The PDK used here is ASAP7 with modified .lib files: the timing, capacitance and power values were changed, while the .lef, .gds and wire RC files are unchanged. All results below are for the modified .lib, and differ from what the original PDK gives.

$ cat config.mk
export PLATFORM = asap7
export DESIGN_NAME = phase_reader_flat
export DESIGN_NICKNAME = d
export VERILOG_FILES = /design/src/rtl/phase_reader_if.sv /design/src/rtl/phase_reader.sv /design/src/flat_wrapper.sv
export SDC_FILE = /design/constraint.sdc
export NUM_CORES = 1
export LEC_CHECK = 0
export BC_NLDM_LIB_FILES = /design/modified/asap7sc7p5t_AO_RVT_FF_nldm_211120.lib /design/modified/asap7sc7p5t_INVBUF_RVT_FF_nldm_220122.lib /design/modified/asap7sc7p5t_OA_RVT_FF_nldm_211120.lib /design/modified/asap7sc7p5t_SIMPLE_RVT_FF_nldm_211120.lib /design/modified/asap7sc7p5t_SEQ_RVT_FF_nldm_220123.lib
export BUFFER_PORTS_ARGS = -buffer_cell BUFx2_ASAP7_75t_R
export CAP_MARGIN = 20
export CORE_ASPECT_RATIO = 1.2
export CORE_MARGIN = 1.2
export CORE_UTILIZATION = 48
export CORNER = BC
export CTS_CLUSTER_DIAMETER = 25
export DETAILED_ROUTE_END_ITERATION = 10
export GPL_TIMING_DRIVEN = 0
export HOLD_SLACK_MARGIN = 6.0
export PLACE_DENSITY_LB_ADDON = 0.05
export SYNTH_ARGS = -nofsm -noshare
export SYNTH_HDL_FRONTEND = slang
export SYNTH_SLANG_ARGS = --single-unit
$ cat constraint.sdc
# times in ps, capacitances in fF
create_clock -name clk -period 401 [get_ports clk]
set_input_delay 80.2 -clock clk [delete_from_list [all_inputs] [get_ports clk]]
set_output_delay 80.2 -clock clk [all_outputs]
set_load 0.5 [all_outputs]
$ cat src/rtl/phase_reader_if.sv
// Bus bundle for the phase-memory read unloader: the memory read port
// (rd_en/rd_addr/rd_data) plus the valid/ready output word stream.
// The master side is the reader itself; the slave side is the memory
// and downstream consumer (the testbench, or the host/output glue).
interface phase_reader_if #(
    parameter int AW = 5,
    parameter int DW = 16
) ();
    logic          rd_en;
    logic [AW-1:0] rd_addr;
    logic [DW-1:0] rd_data;
    logic          m_valid;
    logic [DW-1:0] m_data;
    logic          m_last;
    logic          m_ready;

    modport master (
        output rd_en,
        output rd_addr,
        input  rd_data,
        output m_valid,
        output m_data,
        output m_last,
        input  m_ready
    );

    modport slave (
        input  rd_en,
        input  rd_addr,
        output rd_data,
        input  m_valid,
        input  m_data,
        input  m_last,
        output m_ready
    );
endinterface

$ cat src/rtl/phase_reader.sv
// Phase result memory unloader. On start it reads every word of the phase
// memory (addresses 0..WORDS-1), absorbs the memory's 1-cycle read latency,
// and presents the words on a valid/ready stream through a 2-entry FIFO.
// Reads are throttled so that words in the FIFO plus the read in flight
// never exceed the FIFO depth, so backpressure can never cause an overflow.
// rd_en is combinational from the state and FIFO fill so that a steady
// m_ready=1 stream sustains one word per cycle; m_valid/m_data/m_last are
// driven from registers holding the FIFO head.
module phase_reader #(
    parameter int N = 4,
    parameter int M = 16,
    parameter int L = 8,
    parameter int K = 16
) (
    input  logic           clk,
    input  logic           rst,
    input  logic           start_i,
    input  logic           abort_i,
    output logic           busy_o,
    output logic           done_o,
    output logic           aborted_o,
    phase_reader_if.master bus
);
    localparam int WORDS = (L * K) / N;
    localparam int AW    = $clog2(WORDS);
    localparam int EW    = $clog2(M);
    localparam int DW    = N * EW;
    localparam int CW    = $clog2(WORDS + 1);
    localparam logic [CW-1:0] LAST_CNT = CW'(WORDS - 1);

    typedef enum logic [1:0] {
        ST_IDLE  = 2'd0,
        ST_READ  = 2'd1,
        ST_DRAIN = 2'd2
    } state_t;

    state_t        state_q, state_d;
    logic [CW-1:0] issue_cnt_q, issue_cnt_d;
    logic [AW-1:0] rd_addr_q, rd_addr_d;
    logic          infl_q, infl_d;
    logic          infl_last_q, infl_last_d;
    logic          busy_q, busy_d;
    logic          done_q, done_d;
    logic          aborted_q, aborted_d;

    logic [DW-1:0] buf_data_q [2];
    logic [DW-1:0] buf_data_d [2];
    logic          buf_last_q [2];
    logic          buf_last_d [2];
    logic          wr_ptr_q, wr_ptr_d;
    logic          rd_ptr_q, rd_ptr_d;
    logic [1:0]    occ_q, occ_d;

    logic          m_valid_q, m_valid_d;
    logic [DW-1:0] m_data_q, m_data_d;
    logic          m_last_q, m_last_d;

    logic          pop_s;
    logic          push_s;
    logic          flush_s;
    logic          rd_en_s;
    logic          last_issue_s;
    logic          drain_empty_s;
    logic [2:0]    outstanding_s;

    // Stream handshake, read throttle and drain-complete detection.
    always_comb begin
        pop_s         = m_valid_q & bus.m_ready;
        push_s        = infl_q & ~flush_s;
        last_issue_s  = (issue_cnt_q == LAST_CNT);
        // Words held after this edge's pop plus the read arriving next;
        // one more read may issue only while that stays below the depth.
        outstanding_s = {1'b0, occ_q} + {2'b00, infl_q} - {2'b00, pop_s};
        rd_en_s       = (state_q == ST_READ) & ~abort_i & (outstanding_s < 3'd2);
        drain_empty_s = ~infl_q & ({1'b0, pop_s} == occ_q);
    end

    // Control FSM: next state, read address/issue counter and status pulses.
    always_comb begin
        state_d     = state_q;
        issue_cnt_d = issue_cnt_q;
        rd_addr_d   = rd_addr_q;
        done_d      = 1'b0;
        aborted_d   = 1'b0;
        flush_s     = 1'b0;
        case (state_q)
            ST_IDLE: begin
                if (start_i) begin
                    state_d     = ST_READ;
                    issue_cnt_d = '0;
                    rd_addr_d   = '0;
                end else begin
                    state_d = ST_IDLE;
                end
            end
            ST_READ: begin
                if (abort_i) begin
                    state_d     = ST_IDLE;
                    issue_cnt_d = '0;
                    rd_addr_d   = '0;
                    aborted_d   = 1'b1;
                    flush_s     = 1'b1;
                end else if (rd_en_s) begin
                    issue_cnt_d = issue_cnt_q + CW'(1);
                    if (last_issue_s) begin
                        // Final address issued; hold it rather than wrap.
                        state_d   = ST_DRAIN;
                        rd_addr_d = rd_addr_q;
                    end else begin
                        rd_addr_d = rd_addr_q + AW'(1);
                    end
                end else begin
                    state_d = ST_READ;
                end
            end
            ST_DRAIN: begin
                if (abort_i) begin
                    state_d     = ST_IDLE;
                    issue_cnt_d = '0;
                    rd_addr_d   = '0;
                    aborted_d   = 1'b1;
                    flush_s     = 1'b1;
                end else if (drain_empty_s) begin
                    state_d     = ST_IDLE;
                    issue_cnt_d = '0;
                    rd_addr_d   = '0;
                    done_d      = 1'b1;
                end else begin
                    state_d = ST_DRAIN;
                end
            end
            default: begin
                state_d     = ST_IDLE;
                issue_cnt_d = '0;
                rd_addr_d   = '0;
                flush_s     = 1'b1;
            end
        endcase
        busy_d      = (state_d != ST_IDLE);
        infl_d      = rd_en_s;
        infl_last_d = rd_en_s & last_issue_s;
    end

    // Two-entry FIFO update: capture returning read data, advance on pop.
    always_comb begin
        buf_data_d = buf_data_q;
        buf_last_d = buf_last_q;
        wr_ptr_d   = wr_ptr_q;
        rd_ptr_d   = rd_ptr_q;
        occ_d      = occ_q;
        if (flush_s) begin
            wr_ptr_d = 1'b0;
            rd_ptr_d = 1'b0;
            occ_d    = 2'd0;
        end else begin
            if (push_s) begin
                buf_data_d[wr_ptr_q] = bus.rd_data;
                buf_last_d[wr_ptr_q] = infl_last_q;
                wr_ptr_d             = ~wr_ptr_q;
            end else begin
                wr_ptr_d = wr_ptr_q;
            end
            if (pop_s) begin
                rd_ptr_d = ~rd_ptr_q;
            end else begin
                rd_ptr_d = rd_ptr_q;
            end
            occ_d = occ_q + {1'b0, push_s} - {1'b0, pop_s};
        end
    end

    // Next FIFO head, loaded into the registered stream outputs.
    always_comb begin
        if (occ_d != 2'd0) begin
            m_valid_d = 1'b1;
            m_data_d  = buf_data_d[rd_ptr_d];
            m_last_d  = buf_last_d[rd_ptr_d];
        end else begin
            m_valid_d = 1'b0;
            m_data_d  = '0;
            m_last_d  = 1'b0;
        end
    end

    // Control state registers.
    always_ff @(posedge clk or negedge rst) begin
        if (!rst) begin
            state_q     <= ST_IDLE;
            issue_cnt_q <= '0;
            rd_addr_q   <= '0;
            infl_q      <= 1'b0;
            infl_last_q <= 1'b0;
            busy_q      <= 1'b0;
            done_q      <= 1'b0;
            aborted_q   <= 1'b0;
        end else begin
            state_q     <= state_d;
            issue_cnt_q <= issue_cnt_d;
            rd_addr_q   <= rd_addr_d;
            infl_q      <= infl_d;
            infl_last_q <= infl_last_d;
            busy_q      <= busy_d;
            done_q      <= done_d;
            aborted_q   <= aborted_d;
        end
    end

    // FIFO storage and pointers.
    always_ff @(posedge clk or negedge rst) begin
        if (!rst) begin
            buf_data_q[0] <= '0;
            buf_data_q[1] <= '0;
            buf_last_q[0] <= 1'b0;
            buf_last_q[1] <= 1'b0;
            wr_ptr_q      <= 1'b0;
            rd_ptr_q      <= 1'b0;
            occ_q         <= 2'd0;
        end else begin
            buf_data_q[0] <= buf_data_d[0];
            buf_data_q[1] <= buf_data_d[1];
            buf_last_q[0] <= buf_last_d[0];
            buf_last_q[1] <= buf_last_d[1];
            wr_ptr_q      <= wr_ptr_d;
            rd_ptr_q      <= rd_ptr_d;
            occ_q         <= occ_d;
        end
    end

    // Registered stream outputs mirroring the FIFO head.
    always_ff @(posedge clk or negedge rst) begin
        if (!rst) begin
            m_valid_q <= 1'b0;
            m_data_q  <= '0;
            m_last_q  <= 1'b0;
        end else begin
            m_valid_q <= m_valid_d;
            m_data_q  <= m_data_d;
            m_last_q  <= m_last_d;
        end
    end

    assign bus.rd_en   = rd_en_s;
    assign bus.rd_addr = rd_addr_q;
    assign bus.m_valid = m_valid_q;
    assign bus.m_data  = m_data_q;
    assign bus.m_last  = m_last_q;
    assign busy_o      = busy_q;
    assign done_o      = done_q;
    assign aborted_o   = aborted_q;
endmodule
$ cat src/flat_wrapper.sv
// flat-port wrapper written by rule: the top's interface ports become plain ports
module phase_reader_flat 
#(
    parameter int N = 4,
    parameter int M = 16,
    parameter int L = 8,
    parameter int K = 16
)
  (clk, rst, start_i, abort_i, busy_o, done_o, aborted_o, bus_rd_en, bus_rd_addr, bus_rd_data, bus_m_valid, bus_m_data, bus_m_last, bus_m_ready);
  phase_reader_if bus_i ();
  input  logic clk;
  input  logic rst;
  input  logic start_i;
  input  logic abort_i;
  output logic busy_o;
  output logic done_o;
  output logic aborted_o;
  output wire logic [$bits(bus_i.rd_en)-1:0] bus_rd_en;
  output wire logic [$bits(bus_i.rd_addr)-1:0] bus_rd_addr;
  input wire logic [$bits(bus_i.rd_data)-1:0] bus_rd_data;
  output wire logic [$bits(bus_i.m_valid)-1:0] bus_m_valid;
  output wire logic [$bits(bus_i.m_data)-1:0] bus_m_data;
  output wire logic [$bits(bus_i.m_last)-1:0] bus_m_last;
  input wire logic [$bits(bus_i.m_ready)-1:0] bus_m_ready;
  assign bus_rd_en = bus_i.rd_en;
  assign bus_rd_addr = bus_i.rd_addr;
  assign bus_i.rd_data = bus_rd_data;
  assign bus_m_valid = bus_i.m_valid;
  assign bus_m_data = bus_i.m_data;
  assign bus_m_last = bus_i.m_last;
  assign bus_i.m_ready = bus_m_ready;
  phase_reader #(.N(N), .M(M), .L(L), .K(K)) u_core (.clk(clk), .rst(rst), .start_i(start_i), .abort_i(abort_i), .busy_o(busy_o), .done_o(done_o), .aborted_o(aborted_o), .bus(bus_i));
endmodule
$ cat asap7_excerpts/config.mk
# From asap7/config.mk (excerpt)
# A value set with ?= is a default, which the design's own settings replace.
export DONT_USE_CELLS          = *x1p*_ASAP7* *xp*_ASAP7*
export DONT_USE_CELLS          += SDF* ICG*
export PLACE_DENSITY ?= 0.60
export MIN_ROUTING_LAYER       ?= M2
export MIN_CLK_ROUTING_LAYER   ?= M4
export MAX_ROUTING_LAYER       ?= M7
$ cat asap7_excerpts/tech.lef
# From asap7/lef/asap7_tech_1x_201209.lef (excerpt)
LAYER M2
  TYPE ROUTING ;
  DIRECTION HORIZONTAL ;
  WIDTH 0.018 ;
  PITCH 0.045 0.036 ;
END M2
LAYER M3
  TYPE ROUTING ;
  DIRECTION VERTICAL ;
  PITCH 0.036 ;
  WIDTH 0.018 ;
END M3
LAYER M4
  TYPE ROUTING ;
  DIRECTION HORIZONTAL ;
  PITCH 0.048 ;
  WIDTH 0.024 ;
END M4
LAYER M5
  TYPE ROUTING ;
  DIRECTION VERTICAL ;
  PITCH 0.048 ;
  WIDTH 0.024 ;
END M5
LAYER M6
  TYPE ROUTING ;
  DIRECTION HORIZONTAL ;
  PITCH 0.064 ;
  WIDTH 0.032 ;
END M6
LAYER M7
  TYPE ROUTING ;
  DIRECTION VERTICAL ;
  PITCH 0.064 ;
  WIDTH 0.032 ;
  TYPE ROUTING ;
  DIRECTION VERTICAL ;
END M7
# From asap7/lef/asap7sc7p5t_28_R_1x_220121a.lef (excerpt)
SITE asap7sc7p5t
  CLASS CORE ;
  SIZE 0.054 BY 0.270 ;
END asap7sc7p5t
$ cat asap7_excerpts/setRC.tcl
# From asap7/setRC.tcl (excerpt)
# Resistance in kohm and capacitance in fF, per um of wire. Final timing uses extracted values instead.
set_layer_rc -layer M2 -resistance 4.62311E-02 -capacitance 1.84542E-01
set_layer_rc -layer M3 -resistance 3.63251E-02 -capacitance 1.53955E-01
set_layer_rc -layer M4 -resistance 2.03083E-02 -capacitance 1.89434E-01
set_layer_rc -layer M5 -resistance 1.93005E-02 -capacitance 1.71593E-01
set_layer_rc -layer M6 -resistance 1.18619E-02 -capacitance 1.76146E-01
set_layer_rc -layer M7 -resistance 1.25311E-02 -capacitance 1.47030E-01
set_wire_rc -signal -resistance 3.23151E-02 -capacitance 1.73323E-01
set_wire_rc -clock -resistance 5.13971E-02 -capacitance 1.44549E-01
$ cat asap7_excerpts/modified/cells.lib
/* modified .lib: these are not the original PDK's values */
/* Excerpt of the modified library that the flow read. It holds, for a selection of cell families,
   the type with the most instances after synthesis of run 1. It also covers part of the worst setup
   path after layout of run 1. Delay tables are given for some arcs of that path, cut to the rows
   and columns near its slews and loads. The other tables are samples, cut to their first index
   points. Units and nominal conditions, the same in each file, are given once. Everything else is
   left out. */
/* /design/modified/asap7sc7p5t_AO_RVT_FF_nldm_211120.lib (modified) */
library (asap7sc7p5t_AO_RVT_FF_nldm_211120) {
  delay_model : table_lookup;
  capacitive_load_unit (1,ff);
  leakage_power_unit : "1pW";
  time_unit : "1ps";
  voltage_unit : "1V";
  input_threshold_pct_fall : 50;
  input_threshold_pct_rise : 50;
  nom_voltage : 0.77;
  output_threshold_pct_fall : 50;
  output_threshold_pct_rise : 50;
  slew_lower_threshold_pct_fall : 10;
  slew_lower_threshold_pct_rise : 10;
  slew_upper_threshold_pct_fall : 90;
  slew_upper_threshold_pct_rise : 90;
  lu_table_template (delay_template_7x7_x1) {
    variable_1 : input_net_transition;
    variable_2 : total_output_net_capacitance;
  }
  cell (AO21x1_ASAP7_75t_R) {
    area : 0.08748;
    leakage_power () {
      value : 34.4463;
    }
    pin (Y) {
      direction : output;
      function : "(A1 * A2) + (B)";
      timing () {
        related_pin : "A1";
        timing_sense : positive_unate;
        timing_type : combinational;
        cell_rise (delay_template_7x7_x1) {
          index_1 ("5, 10");
          index_2 ("0.72, 1.44");
          values ( \
            "16.1202, 19.094", \
            "17.268, 20.2467" \
          );
        }
      }
    }
    pin (A1) {
      direction : input;
      capacitance : 0.564207;
    }
    pin (A2) {
      direction : input;
      capacitance : 0.577097;
    }
    pin (B) {
      direction : input;
      capacitance : 0.577361;
    }
  }
}
/* /design/modified/asap7sc7p5t_INVBUF_RVT_FF_nldm_220122.lib (modified) */
library (asap7sc7p5t_INVBUF_RVT_FF_nldm_211120) {
  lu_table_template (delay_template_7x7_x1) {
    variable_1 : input_net_transition;
    variable_2 : total_output_net_capacitance;
  }
  cell (BUFx12f_ASAP7_75t_R) {
    area : 0.26244;
    pin (Y) {
      direction : output;
      function : "A";
      timing () {
        related_pin : "A";
        timing_sense : positive_unate;
        timing_type : combinational;
        cell_rise (delay_template_7x7_x1) {
          index_1 ("20, 40");
          index_2 ("5.76, 11.52, 23.04");
          values ( \
            "23.0363, 25.7763, 30.4858", \
            "28.0149, 30.8005, 35.5894" \
          );
        }
      }
    }
    pin (A) {
      direction : input;
      capacitance : 2.23751;
    }
  }
  cell (BUFx2_ASAP7_75t_R) {
    area : 0.0729;
    leakage_power () {
      value : 60.885;
    }
    pin (Y) {
      direction : output;
      function : "A";
      timing () {
        related_pin : "A";
        timing_sense : positive_unate;
        timing_type : combinational;
        cell_rise (delay_template_7x7_x1) {
          index_1 ("5, 10, 20");
          index_2 ("1.44, 2.88");
          values ( \
            "18.7362, 22.1129", \
            "20.9875, 24.3556", \
            "24.9772, 28.3243" \
          );
        }
      }
    }
    pin (A) {
      direction : input;
      capacitance : 0.496256;
    }
  }
  cell (BUFx6f_ASAP7_75t_R) {
    area : 0.1458;
    pin (Y) {
      direction : output;
      function : "A";
      timing () {
        related_pin : "A";
        timing_sense : positive_unate;
        timing_type : combinational;
        cell_fall (delay_template_7x7_x1) {
          index_1 ("10, 20");
          index_2 ("2.88, 5.76");
          values ( \
            "19.513, 21.8768", \
            "24.0033, 26.4037" \
          );
        }
      }
    }
    pin (A) {
      direction : input;
      capacitance : 1.14652;
    }
  }
  cell (INVx1_ASAP7_75t_R) {
    area : 0.04374;
    leakage_power () {
      value : 23.4837;
    }
    pin (Y) {
      direction : output;
      function : "!A";
    }
    pin (A) {
      direction : input;
      capacitance : 0.834134;
    }
  }
  cell (INVx3_ASAP7_75t_R) {
    area : 0.0729;
    pin (Y) {
      direction : output;
      function : "!A";
      timing () {
        related_pin : "A";
        timing_sense : negative_unate;
        timing_type : combinational;
        cell_rise (delay_template_7x7_x1) {
          index_1 ("5, 10, 20, 40");
          index_2 ("1.44, 2.88, 5.76");
          values ( \
            "6.97827, 9.09822, 13.2647", \
            "8.89337, 11.6627, 16.0249", \
            "11.6286, 15.2479, 20.9701", \
            "15.4112, 20.3842, 28.0844" \
          );
        }
      }
    }
    pin (A) {
      direction : input;
      capacitance : 2.39053;
    }
  }
  cell (INVx8_ASAP7_75t_R) {
    area : 0.1458;
    pin (Y) {
      direction : output;
      function : "!A";
      timing () {
        related_pin : "A";
        timing_sense : negative_unate;
        timing_type : combinational;
        cell_fall (delay_template_7x7_x1) {
          index_1 ("10, 20");
          index_2 ("5.76, 11.52");
          values ( \
            "9.66377, 13.137", \
            "12.0246, 16.5355" \
          );
        }
      }
    }
    pin (A) {
      direction : input;
      capacitance : 6.2481;
    }
  }
}
/* /design/modified/asap7sc7p5t_OA_RVT_FF_nldm_211120.lib (modified) */
library (asap7sc7p5t_OA_RVT_FF_nldm_211120) {
  lu_table_template (delay_template_7x7_x1) {
    variable_1 : input_net_transition;
    variable_2 : total_output_net_capacitance;
  }
  power_lut_template (power_template_7x7_x1) {
    variable_1 : input_transition_time;
    variable_2 : total_output_net_capacitance;
  }
  cell (OA21x2_ASAP7_75t_R) {
    area : 0.10206;
    leakage_power () {
      value : 56.8286;
    }
    pin (Y) {
      direction : output;
      function : "(A1 * B) + (A2 * B)";
      timing () {
        related_pin : "A1";
        timing_sense : positive_unate;
        timing_type : combinational;
        cell_rise (delay_template_7x7_x1) {
          index_1 ("5, 10, 20");
          index_2 ("1.44, 2.88, 5.76");
          values ( \
            "21.9343, 25.4833, 31.5623", \
            "23.9839, 27.5337, 33.608", \
            "27.9134, 31.4266, 37.4886" \
          );
        }
      }
      internal_power () {
        related_pin : "B";
        when : "(!A1 * A2)";
        rise_power (power_template_7x7_x1) {
          index_1 ("5, 10");
          index_2 ("1.44, 2.88");
          values ( \
            "0.311751, 0.326178", \
            "0.30328, 0.316749" \
          );
        }
      }
    }
    pin (A1) {
      direction : input;
      capacitance : 0.742028;
    }
    pin (A2) {
      direction : input;
      capacitance : 0.778188;
    }
    pin (B) {
      direction : input;
      capacitance : 0.763585;
    }
  }
}
/* /design/modified/asap7sc7p5t_SIMPLE_RVT_FF_nldm_211120.lib (modified) */
library (asap7sc7p5t_SIMPLE_RVT_FF_nldm_250407) {
  lu_table_template (delay_template_7x7) {
    variable_1 : input_net_transition;
    variable_2 : total_output_net_capacitance;
  }
  power_lut_template (power_template_7x7) {
    variable_1 : input_transition_time;
    variable_2 : total_output_net_capacitance;
  }
  cell (AND2x2_ASAP7_75t_R) {
    area : 0.08748;
    cell_leakage_power : 46.6086;
    leakage_power () {
      value : 46.6086;
    }
    pin (Y) {
      direction : output;
      function : "(A * B)";
      timing () {
        related_pin : "A";
        timing_sense : positive_unate;
        timing_type : combinational;
        cell_rise (delay_template_7x7) {
          index_1 ("5, 10");
          index_2 ("1.44, 2.88");
          values ( \
            "14.8064, 17.3417", \
            "15.7947, 18.3276" \
          );
        }
      }
    }
    pin (A) {
      direction : input;
      capacitance : 0.469387;
    }
    pin (B) {
      direction : input;
      capacitance : 0.478919;
    }
  }
  cell (MAJx2_ASAP7_75t_R) {
    area : 0.13122;
    cell_leakage_power : 66.1915;
    leakage_power () {
      value : 66.1915;
    }
    pin (Y) {
      direction : output;
      function : "(A * B) + (A * C) + (B * C)";
      timing () {
        related_pin : "A";
        timing_sense : positive_unate;
        timing_type : combinational;
        cell_rise (delay_template_7x7) {
          index_1 ("5, 10, 20");
          index_2 ("1.44, 2.88");
          values ( \
            "27.798, 32.0988", \
            "30.214, 34.5081", \
            "34.9931, 39.2744" \
          );
        }
      }
    }
    pin (A) {
      direction : input;
      capacitance : 0.778905;
    }
    pin (B) {
      direction : input;
      capacitance : 1.47583;
    }
    pin (C) {
      direction : input;
      capacitance : 1.27093;
    }
  }
  cell (NAND2x1_ASAP7_75t_R) {
    area : 0.08748;
    cell_leakage_power : 32.8603;
    leakage_power () {
      value : 32.8603;
    }
    pin (Y) {
      direction : output;
      function : "(!A) + (!B)";
      timing () {
        related_pin : "A";
        timing_sense : negative_unate;
        timing_type : combinational;
        cell_rise (delay_template_7x7) {
          index_1 ("5, 10, 20");
          index_2 ("0.72, 1.44");
          values ( \
            "8.06514, 10.1475", \
            "9.76974, 11.8645", \
            "12.7861, 15.2785" \
          );
        }
      }
      internal_power () {
        related_pin : "B";
        rise_power (power_template_7x7) {
          index_1 ("5, 10");
          index_2 ("0.72, 1.44, 2.88");
          values ( \
            "0.401438, 0.438901, 0.473179", \
            "0.366135, 0.398638, 0.436444" \
          );
        }
      }
    }
    pin (A) {
      direction : input;
      capacitance : 1.07898;
    }
    pin (B) {
      direction : input;
      capacitance : 1.08055;
    }
  }
  cell (NOR2x1_ASAP7_75t_R) {
    area : 0.08748;
    cell_leakage_power : 32.111;
    leakage_power () {
      value : 32.111;
    }
    pin (Y) {
      direction : output;
      function : "(!A * !B)";
      timing () {
        related_pin : "A";
        timing_sense : negative_unate;
        timing_type : combinational;
        cell_rise (delay_template_7x7) {
          index_1 ("5, 10");
          index_2 ("0.72, 1.44");
          values ( \
            "7.41358, 9.47765", \
            "8.74522, 10.8752" \
          );
        }
      }
    }
    pin (A) {
      direction : input;
      capacitance : 1.24196;
    }
    pin (B) {
      direction : input;
      capacitance : 1.25878;
    }
  }
  cell (OR3x1_ASAP7_75t_R) {
    area : 0.08748;
    cell_leakage_power : 59.7015;
    leakage_power () {
      value : 59.7015;
    }
    pin (Y) {
      direction : output;
      function : "(A) + (B) + (C)";
      timing () {
        related_pin : "B";
        timing_sense : positive_unate;
        timing_type : combinational;
        cell_fall (delay_template_7x7) {
          index_1 ("10, 20, 40, 80");
          index_2 ("0.72, 1.44, 2.88");
          values ( \
            "31.2232, 35.1622, 41.712", \
            "34.6112, 38.547, 45.1108", \
            "40.0207, 44.086, 50.8648", \
            "48.4284, 52.6926, 59.6157" \
          );
        }
      }
    }
    pin (A) {
      direction : input;
      capacitance : 0.823656;
    }
    pin (B) {
      direction : input;
      capacitance : 0.772616;
    }
    pin (C) {
      direction : input;
      capacitance : 0.814298;
    }
  }
  cell (TIEHIx1_ASAP7_75t_R) {
    area : 0.04374;
    cell_leakage_power : 0.458368;
    leakage_power () {
      value : 0.458368;
    }
    pin (H) {
      direction : output;
      function : "1";
    }
  }
  cell (XNOR2x2_ASAP7_75t_R) {
    area : 0.16038;
    cell_leakage_power : 78.7262;
    leakage_power () {
      value : 78.7262;
    }
    pin (Y) {
      direction : output;
      function : "(A * B) + (!A * !B)";
      timing () {
        related_pin : "A";
        timing_sense : non_unate;
        timing_type : combinational;
        cell_rise (delay_template_7x7) {
          index_1 ("5, 10, 20");
          index_2 ("1.44, 2.88");
          values ( \
            "33.3838, 37.0343", \
            "35.244, 38.9032", \
            "38.4998, 42.1543" \
          );
        }
      }
    }
    pin (A) {
      direction : input;
      capacitance : 1.07142;
    }
    pin (B) {
      direction : input;
      capacitance : 1.0042;
    }
  }
}
/* /design/modified/asap7sc7p5t_SEQ_RVT_FF_nldm_220123.lib (modified) */
library (asap7sc7p5t_SEQ_RVT_FF_nldm_220123) {
  lu_table_template (delay_template_7x7) {
    variable_1 : input_net_transition;
    variable_2 : total_output_net_capacitance;
  }
  power_lut_template (passive_power_template_7x1) {
    variable_1 : input_transition_time;
  }
  cell (DFFASRHQNx1_ASAP7_75t_R) {
    area : 0.37908;
    leakage_power () {
      value : 83.8952;
    }
    pin (QN) {
      direction : output;
      function : "IQN";
      timing () {
        related_pin : "CLK";
        timing_sense : non_unate;
        timing_type : rising_edge;
        cell_rise (delay_template_7x7) {
          index_1 ("20, 40, 80");
          index_2 ("0.72, 1.44, 2.88, 5.76");
          values ( \
            "42.8135, 46.4976, 52.5627, 62.6289", \
            "46.9116, 50.5813, 56.6482, 66.7136", \
            "52.2496, 55.9374, 62.0005, 72.0598" \
          );
        }
      }
    }
    pin (CLK) {
      direction : input;
      capacitance : 0.583656;
      internal_power () {
        when : "(!D * !RESETN * !SETN * !QN)";
        rise_power (passive_power_template_7x1) {
          index_1 ("5, 10");
          values ( \
            "0.35457, 0.34944" \
          );
        }
      }
    }
    pin (D) {
      direction : input;
      capacitance : 0.723178;
    }
    pin (RESETN) {
      direction : input;
      capacitance : 0.931374;
    }
    pin (SETN) {
      direction : input;
      capacitance : 1.35077;
    }
    ff (IQN,IQNN) {
      clear : "!SETN";
      clocked_on : "CLK";
      next_state : "!D";
      preset : "!RESETN";
    }
  }
}
# results with the modified .lib
Yosys cells after proc, flatten, opt, wreduce, memory -nomap -nowiden. Cells that the tools add are included.

Bits in read-only memories: 0. RAM bits: 0. Memories: 0. Register bits after elaboration: 74. Word-level logic and storage cells: 107. Latch bits: 0.

Reductions and logical operators: 8. $mul: 0. Add/sub/neg operators: 6. Equal/unequal tests: 8. Div/mod/pow operators: 0. Order comparisons: 4. Bitwise logic cells: 13. Shifts and indexed selects: 0. Multiplexer cells: 50.

Operator list (number): 16-bit 2-to-1 mux (5); 32-bit 2-to-1 mux (2); 32-bit bitwise mux (1); 5-bit 2-to-1 mux (6); 6-bit 2-to-1 mux (5); 6-bit case mux with 3 select lines (1); 16-bit demux with 1-bit select (1); 1-bit 2-to-1 mux (16); 2-bit 2-to-1 mux (8); 5-bit case mux with 3 select lines (1); 6-bit by 1-bit adder with 6-bit output (second input constant) (1); 1-bit AND (6); 6-bit by 5-bit equality test with 1-bit output (second input constant) (1); 3-bit by 2-bit inequality test with 1-bit output (second input constant) (2); 2-bit case mux with 3 select lines (1); 2-bit nonzero test (3); 5-bit by 1-bit adder with 5-bit output (second input constant) (1); 1-bit NOT (5); 2-bit greater-or-equal comparator (second input constant) (2); 1-bit NOT with 2-bit output (2); 4-bit AND reduction (1); 2-bit by 1-bit adder with 3-bit output (1); 3-bit by 2-bit less-than comparator with 1-bit output (second input constant) (1); 3-bit inequality test (second input constant) (1); other kinds (15) (15).

Depth between registers and ports, before layout. Gate-level depths: netlist of run 1.

Depth after elaboration: 12. Mapped depth: 9.

Worst setup path before layout of run 1. No wires, ideal clock.

Path kind: input port to flip-flop. From: input port abort_i. To: register u_core.m_data_q[10] (netlist: u_core.bus.m_data[10]). Data required time: 385.4 ps. Setup time: 15.6 ps. Setup slack: 71.1 ps. Arrival: 314.3 ps. Stages: 8. Cell sequence: BUFx3 -> MAJx2 -> OR3x2 -> INVx4 -> NAND2x2 -> BUFx12f -> OAI22x1 -> OA21x2.

RTL lines: start: declaration (line flat_wrapper.sv:14) `input logic abort_i;`; 1-bit 2-to-1 mux (line phase_reader.sv:97, phase_reader.sv:117); 1-bit case mux with 2 select lines (line phase_reader.sv:86) `case (state_q)`; 1-bit 2-to-1 mux (line phase_reader.sv:151) `if (flush_s) begin`; via u_core.rd_ptr_d (line phase_reader.sv:51) `logic rd_ptr_q, rd_ptr_d;`; 1-bit NOT with 2-bit output (implied by the code) (line phase_reader.sv:176) `m_data_d = buf_data_d[rd_ptr_d];`; 16-bit 2-to-1 mux (implied by the code) (3 in series) (line phase_reader.sv:176); 16-bit 2-to-1 mux (line phase_reader.sv:174) `if (occ_d != 2'd0) begin`; via u_core.m_data_d[10] (line phase_reader.sv:55) `logic [DW-1:0] m_data_q, m_data_d;`; end signal: assignment (line phase_reader.sv:237) `m_data_q <= m_data_d;`; end: declaration (line phase_reader.sv:55).

The timed path passes the listed nets, and every way through them passes these cells. The select of a mux whose other input is x is not followed. A chain may end at the register's enable or synchronous reset.

Final worst setup path of run 1.
From: register u_core.state_q[1]. To: output port bus_rd_en.

Cells in the longest elaborated chain, start to end: 3.

RTL lines: start: declaration (line phase_reader.sv:37) `state_t state_q, state_d;`; start signal: assignment (line phase_reader.sv:197) `state_q <= state_d;`; 2-bit by 1-bit equality test with 1-bit output (line phase_reader.sv:74) `rd_en_s = (state_q == ST_READ) & ~abort_i & (outstanding_s < 3'd2);`; 1-bit AND (2 in series) (line phase_reader.sv:74); end: declaration (line flat_wrapper.sv:18) `output wire logic [$bits(bus_i.rd_en)-1:0] bus_rd_en;`.

Every way passes these cells.

Cells and area after synthesis of run 1, for the excerpt's cell types.
Cells by type: DFFASRHQNx1 (number 74, total area 28.052 um^2); OA21x2 (number 62, total area 6.328 um^2); INVx1 (number 40, total area 1.750 um^2); NAND2x1 (number 39, total area 3.412 um^2); AND2x2 (number 26, total area 2.274 um^2); BUFx2 (number 16, total area 1.166 um^2); OR3x1 (number 11, total area 0.962 um^2); NOR2x1 (number 8, total area 0.700 um^2); AO21x1 (number 7, total area 0.612 um^2); BUFx12f (number 3, total area 0.787 um^2); XNOR2x2 (number 2, total area 0.321 um^2); BUFx6f (number 2, total area 0.292 um^2); MAJx2 (number 2, total area 0.262 um^2); INVx8 (number 1, total area 0.146 um^2); INVx3 (number 1, total area 0.073 um^2); TIEHIx1 (number 1, total area 0.044 um^2); other types (20) (number 64, total area 7.829 um^2); total (number 359, total area 55.010 um^2).

Slew, load and delay along the final worst setup path of run 1. Extracted parasitics: loads include the wires, and delays are computed at the effective capacitance, not at the whole load.

Path kind: flip-flop to output port. Launch clock arrival: 69.6 ps.

Arcs: DFFASRHQNx1 (timing arc CLK -> QN, edge in and out rise -> rise, input wire delay 0.0 ps, input slew 26.9 ps, output load 2.42 fF, cell delay 51.9 ps, arrival at the output 121.5 ps); BUFx12f (timing arc A -> Y, edge in and out rise -> rise, input wire delay 0.2 ps, input slew 25.9 ps, output load 12.78 fF, cell delay 27.0 ps, arrival at the output 148.8 ps); INVx8 (timing arc A -> Y, edge in and out rise -> fall, input wire delay 2.1 ps, input slew 18.6 ps, output load 4.85 fF, cell delay 10.9 ps, arrival at the output 161.7 ps); OR3x1 (timing arc B -> Y, edge in and out fall -> fall, input wire delay 0.4 ps, input slew 12.6 ps, output load 2.29 fF, cell delay 39.8 ps, arrival at the output 202.0 ps); OR3x1 (timing arc B -> Y, edge in and out fall -> fall, input wire delay 0.1 ps, input slew 25.6 ps, output load 1.52 fF, cell delay 40.4 ps, arrival at the output 242.5 ps); BUFx6f (timing arc A -> Y, edge in and out fall -> fall, input wire delay 0.2 ps, input slew 19.9 ps, output load 3.94 fF, cell delay 24.7 ps, arrival at the output 267.3 ps); INVx3 (timing arc A -> Y, edge in and out fall -> rise, input wire delay 0.4 ps, input slew 10.7 ps, output load 4.29 fF, cell delay 13.9 ps, arrival at the output 281.7 ps); BUFx2 (timing arc A -> Y, edge in and out rise -> rise, input wire delay 0.2 ps, input slew 18.6 ps, output load 0.69 fF, cell delay 22.7 ps, arrival at the output 304.6 ps).

Arrival: 304.6 ps. Data required time: 320.8 ps. Setup slack: 16.2 ps.

# results with the modified .lib
==> impl_metrics.tcl, run 1 <==
set metrics [dict create \
    outcome "complete, no violations" \
    routed-via-count 3642 \
    start_util_pct 49.9 \
    grt_overflow 0 \
    synthCells 359 \
    cp-start-kind "register" \
    whs_ps 15.8 \
    fill_cells 575 \
    firstDrtPassIters 4 \
    viasPerCell 6.27 \
    ctsLongestPathBuffers 2 \
    tritoncts "done" \
    cp-end-kind "output pin" \
    fp-row-count 42 \
    wl_um 1010 \
    slew_headroom_pct 75.8 \
    synth_xor_area_share_pct 0.875 \
    antenna_left 0 \
    synth_compound_area_share_pct 21.0 \
    wl_per_cell_um 1.74 \
    cts-root-buf "BUFx4" \
    maxSlewViolCount 0 \
    power_density_nw_per_um2 23500 \
    synth_seq_cells 74 \
    core_area_um2 110 \
    synthToLayoutAreaGrowth_pct 21.4 \
    ios 48 \
    worst-path-max-fanout 8 \
    hold_viol_final 0 \
    hold_buffers 0 \
    synth_comb_area_leader "compound AO/OA/AOI/OAI gates" \
    grt_pass1_vias 3365 \
    regArea_um2 28.1 \
    cts_buffers 9 \
    cp.arrival_ps 305 \
    period_share_pct 96.0 \
    port_buffers 46 \
    yosys_most_used_dff "DFFASRHQNx1" \
    worstSkewPairLatency_ps 70 \
    ys.warnings.count 1 \
    grt_max_degree 36 \
    worst_ir_drop_vdd_uv 7640 \
    setup_viol 0 \
    synth-simple-area-share_pct 18.2 \
    yosysTopAreaCellShare_pct 51.0 \
    dp_hpwl_um 710 \
    gp_congestion 0.526 \
    drive_above_1_share_pct 40.2 \
    ys_types 36 \
    seq_area_frac_synth_pct 51.0 \
    track_usage_pct 7.35 \
    synth_common_cells "74 x DFFASRHQNx1, 62 x OA21x2, 40 x INVx1, 39 x NAND2x1, 26 x AND2x2" \
    fp.dieArea_um2 172 \
    setup.worst_path.class "register to output pin" \
    min_path_type "input port to asynchronous set/reset pin" \
    syn_area_per_cell_um2 0.153 \
    drtIter0Drc 61 \
    grt_pass1_wl_um 1640 \
    synthAdderAreaFrac_pct 0.477 \
    crit_required_ps 321 \
    synth_most_common_cell "DFFASRHQNx1" \
    tns_ps 0 \
    clk_transition_reported_paths_ps 27 \
    fmax_mhz 2600 \
    tightest_slew_ps 77.4 \
    finalWorstPathRequiredPeriod_ps 385 \
    nets 514 \
    cap_violations 0 \
    leakage_uw 0.0183 \
    clock_skew_ps 4.60 \
    htree_levels 3 \
    die_h_um 14.1 \
    synth.area.top_cells "DFFASRHQNx1 51%, OA21x2 12%, NAND2x1 6.2%, OAI22x1 4.5%, AND2x2 4.1%" \
    synth_async_sr_flop_share_pct 100 \
    clock-sinks 74 \
    die_w_um 12.2 \
    syn-cell-area_um2 55.0 \
    multi_input_comb_area_um2 22.3 \
    synth_area_leader_cell "DFFASRHQNx1" \
    antennaDiodeCount 0 \
    rsz0062_at_grt "false" \
    drc_errors 0 \
]
-- cells by family after synthesis --
kind of cell    after synthesis
compound gates              101
other cells                   1
xor+xnor                      3
flops                        74
buf+inv                      68
simple gates                110
fa+ha+maj                     2
-- where the power goes --
| part | internal (uW) | leakage (uW) | total [uW] | switching [uW] |
|---|---|---|---|---|
| Clock | 147 | 0.00106 | 251 | 103 |
| Sequential | 450 | 0.00373 | 551 | 101 |
| Combinational | 465 | 0.0135 | 766 | 301 |
| Total | 1060 | 0.0183 | 1570 | 506 |
-- sequential cells by signal, indices dropped and copies added, names as in the netlist --
name,count
u_core.state_q,2
u_core.busy_o,1
u_core.bus.rd_addr,5
u_core.buf_last_q,2
u_core.bus.m_data,16
u_core.aborted_o,1
u_core.buf_data_q,32
u_core.infl_last_q,1
u_core.bus.m_valid,1
u_core.bus.m_last,1
u_core.wr_ptr_q,1
u_core.done_o,1
u_core.issue_cnt_q,6
u_core.infl_q,1
u_core.rd_ptr_q,1
u_core.occ_q,2
-- what timing repair did --
item / 4_1_cts / 5_1_grt
gates resized for setup: 5 / 0
endpoints found under the setup margin: 1 / 1
endpoints found under the hold margin: 0 / 0
pin swaps: 0 / 2
setup buffers: 0 / 3
-- final cells by class --
cell class	count	share of cell area (%)
sequential	74	42.0
multi-input combinational	216	33.4
timing repair buffer	51	6.40
tie	74	4.85
buffer	23	3.75
tap	84	3.67
inverter	44	3.21
clock buffer	13	2.55
clock inverter	2	0.196
-- worst max-delay path, stage by stage (launching register included) --
cell and delay (ps):
DFFASRHQNx1 52, BUFx12f 27, INVx8 11, OR3x1 40
OR3x1 40, BUFx6f 25, INVx3 14, BUFx2 23
-- worst paths after layout --
kind	from	to	slack [ps]	depth (start not counted)
max	u_core.state_q[1]	bus_rd_en	16	7
min reg2reg	u_core.buf_data_q[25]	u_core.buf_data_q[25]	59	2
min	rst	u_core.bus.m_data[2]	16	1
max in group asynchronous	rst	u_core.issue_cnt_q[0]	273	3
min in group clk	abort_i	u_core.aborted_o	27	2
max reg2reg	u_core.state_q[1]	u_core.bus.m_data[9]	55	9
-- routing by layer --
metal / routed length, um / up-vias / GRT usage [%]
M5: 33 / 0 / 2.58
M3: 523 / 156 / 15.6
M7: 0 / - / 0
M2: 389 / 2073 / 15.6
M4: 65 / 32 / 2.08
M1: - / 1381 / -
M6: 0 / 0 / 0
-- metrics by stage --
step | area (um2) | total power [uW] | worst slack (ps) | cells | utilization, %
after CTS | 66.6 | 1570 | 0.308 | 579 | 60.4
after global routing | 66.8 | 1610 | 6.04 | 581 | 60.6
after global placement | 64.0 | 1310 | 19.2 | 562 | 58.1
final | 66.8 | 1570 | 16.2 | 581 | 60.6
after detailed placement | 64.7 | 1320 | 21.0 | 564 | 58.7
after floorplan | 58.2 | 1200 | 71.1 | 432 | -
-- cell usage in the layout, fill, tap and decap left out, types with 3 or more instances in the layout --
cell type / n
INVx1: 39
OA31x2: 3
NAND2x1: 39
BUFx6f: 3
BUFx12: 3
DFFASRHQNx1: 74
OA21x2: 62
AO21x1: 7
INVx3: 3
TIEHIx1: 74
BUFx4: 9
BUFx2: 59
BUFx12f: 3
BUFx3: 8
OAI21x1: 7
AND2x2: 26
OAI22x1: 17
AND3x1: 8
OR3x1: 11
NOR2x1: 8
OR4x1: 6
(Power assumes the default switching activity.)
==> inputs of run 2 (changes only) <==
--- a/config.mk
+++ b/config.mk
@@ -14,9 +14,8 @@
 export CORNER = BC
 export CTS_CLUSTER_DIAMETER = 25
 export DETAILED_ROUTE_END_ITERATION = 10
-export GPL_TIMING_DRIVEN = 0
 export HOLD_SLACK_MARGIN = 6.0
-export PLACE_DENSITY_LB_ADDON = 0.05
+export PLACE_DENSITY = 0.69
 export SYNTH_ARGS = -nofsm -noshare
 export SYNTH_HDL_FRONTEND = slang
 export SYNTH_SLANG_ARGS = --single-unit
# results with the modified .lib
==> run 2 against run 1 <==
Fmax decreased by 0.47%. Utilization fell by 2.8 points. Critical path depth shrank 2. Die area did not move.
==> impl_metrics.tcl, run 2 (synthesis gave the netlist of run 1 again) <==
set metrics [dict create \
    outcome "complete, no violations" \
    fmax_mhz 2590 \
    core_area_um2 110 \
    track_usage_pct 7.04 \
    slew_headroom_pct 61.6 \
    die_w_um 12.2 \
    cts-root-buf "BUFx4" \
    grt_pass1_vias 3357 \
    gp_congestion 0.530 \
    power_density_nw_per_um2 22900 \
    clock-sinks 74 \
    drc_errors 0 \
    die_h_um 14.1 \
    worstSkewPairLatency_ps 70 \
    worst_ir_drop_vdd_uv 8050 \
    cts_buffers 9 \
    wl_um 959 \
    rsz0062_at_grt "false" \
    leakage_uw 0.0159 \
    antenna_left 0 \
    grt_overflow 0 \
    tritoncts "done" \
    total_power_uw 1460 \
    setup_viol 0 \
    clk_transition_reported_paths_ps 31 \
    maxSlewViolCount 0 \
    largest_register_ffs 32 \
    wl_m3_um 475 \
    cp-start-kind "register" \
    dp_hpwl_um 652 \
    dr_wl_m4_um 75 \
    tns_ps 0 \
    postLayoutCoreUtil_pct 57.8 \
    cp.arrival_ps 306 \
    routed-via-count 3557 \
    fill_cells 607 \
    grt_pass1_wl_um 1580 \
    antennaDiodeCount 0 \
    drive_above_1_share_pct 37.9 \
    start_util_pct 49.9 \
    viasPerCell 6.33 \
    ios 48 \
    mostFrequentLayoutCells "74 x DFFASRHQNx1, 74 x TIEHIx1, 62 x OA21x2, 46 x BUFx2, 40 x INVx1" \
    tightest_slew_ps 123 \
    port_buffers 47 \
    setup.worst_path.class "register to output pin" \
    worst-path-max-fanout 13 \
    finalWorstPathRequiredPeriod_ps 387 \
    grt_max_degree 35 \
    fp-row-count 42 \
    fp.dieArea_um2 172 \
    hold_viol_final 0 \
    htree_levels 3 \
    top_register "u_core.buf_data_q" \
    synthToLayoutAreaGrowth_pct 15.9 \
    cp-end-kind "output pin" \
    wl_m2_um 371 \
    ctsLongestPathBuffers 2 \
    setup_slack_ps 14.4 \
    hold_buffers 0 \
    min_path_type "input port to asynchronous set/reset pin" \
    dp_slack_ps 44.3 \
    firstDrtPassIters 2 \
    wl_per_cell_um 1.71 \
    nets 494 \
    drtIter0Drc 62 \
    cap_violations 0 \
    crit_required_ps 321 \
    period_share_pct 96.4 \
    clock_skew_ps 4.58 \
]
-- run 2: changes by cell type in the layout (fill, tap and decap cells not counted), sizes merged --
| cell | previous run | this run |
|---|---|---|
| INV | 46 | 50 |
| BUF | 87 | 64 |
-- run 2: worst max-delay path, cell delays in order, from the launching register on --
cell and delay, ps:
DFFASRHQNx1 82, AND3x1 22, AO32x1 37, OR3x1 44
INVx2 23, BUFx2 26
-- run 2: path summary, 6_finish.rpt --
kind	start	end	slack (ps)	cells after the start
max in group asynchronous	rst	u_core.aborted_o	279	2
worst max register to register	u_core.state_q[0]	u_core.bus.m_data[7]	51	6
min in group clk	abort_i	u_core.aborted_o	32	2
worst min register to register	u_core.buf_data_q[20]	u_core.buf_data_q[20]	59	2
worst max-delay path	u_core.infl_q	bus_rd_en	14	5
worst min-delay path	rst	u_core.buf_data_q[4]	21	1
-- run 2: through the flow --
stage	cells	instance area [um2]	hold slack, ps
floorplan	432	58.2	56.7
global placement	544	62.1	57.7
detailed placement	544	62.1	57.9
CTS	560	63.6	25.1
global route	562	63.8	21.0
finish	562	63.8	20.7
-- run 2: layer usage --
layer / vias up / global-route usage [%] / part of all wire (%)
M1: 1342 / - / -
M2: 1998 / 15.8 / 39
M3: 185 / 14.4 / 50
M4: 32 / 1.57 / 7.8
M5: 0 / 2.77 / 3.9
M6: 0 / 0 / 0
M7: - / 0 / 0
-- run 2: final cells by class --
class | count | area [um2] | share of cell area, %
timing repair buffer | 54 | 4.11 | 6.45
clock buffer | 10 | 1.01 | 1.58
inverter | 44 | 2.11 | 3.32
sequential | 74 | 28.1 | 44.0
tap | 84 | 2.45 | 3.84
tie | 74 | 3.24 | 5.08
clock inverter | 6 | 0.481 | 0.755
multi-input combinational | 216 | 22.3 | 35.0
-- run 2: timing repair --
action | in CTS | in global routing
gates resized for setup | 0 | 0
setup buffers | 0 | 2
hold endpoints to repair | 0 | 0
endpoints found under the setup margin | 0 | 1
-- run 2: power by group --
group / leakage [uW] / switching (uW) / total [uW] / internal, uW
clock network: 0.000772 / 116 / 205 / 89.0
registers: 0.00373 / 119 / 569 / 450
logic: 0.0114 / 270 / 689 / 418
total: 0.0159 / 505 / 1460 / 957
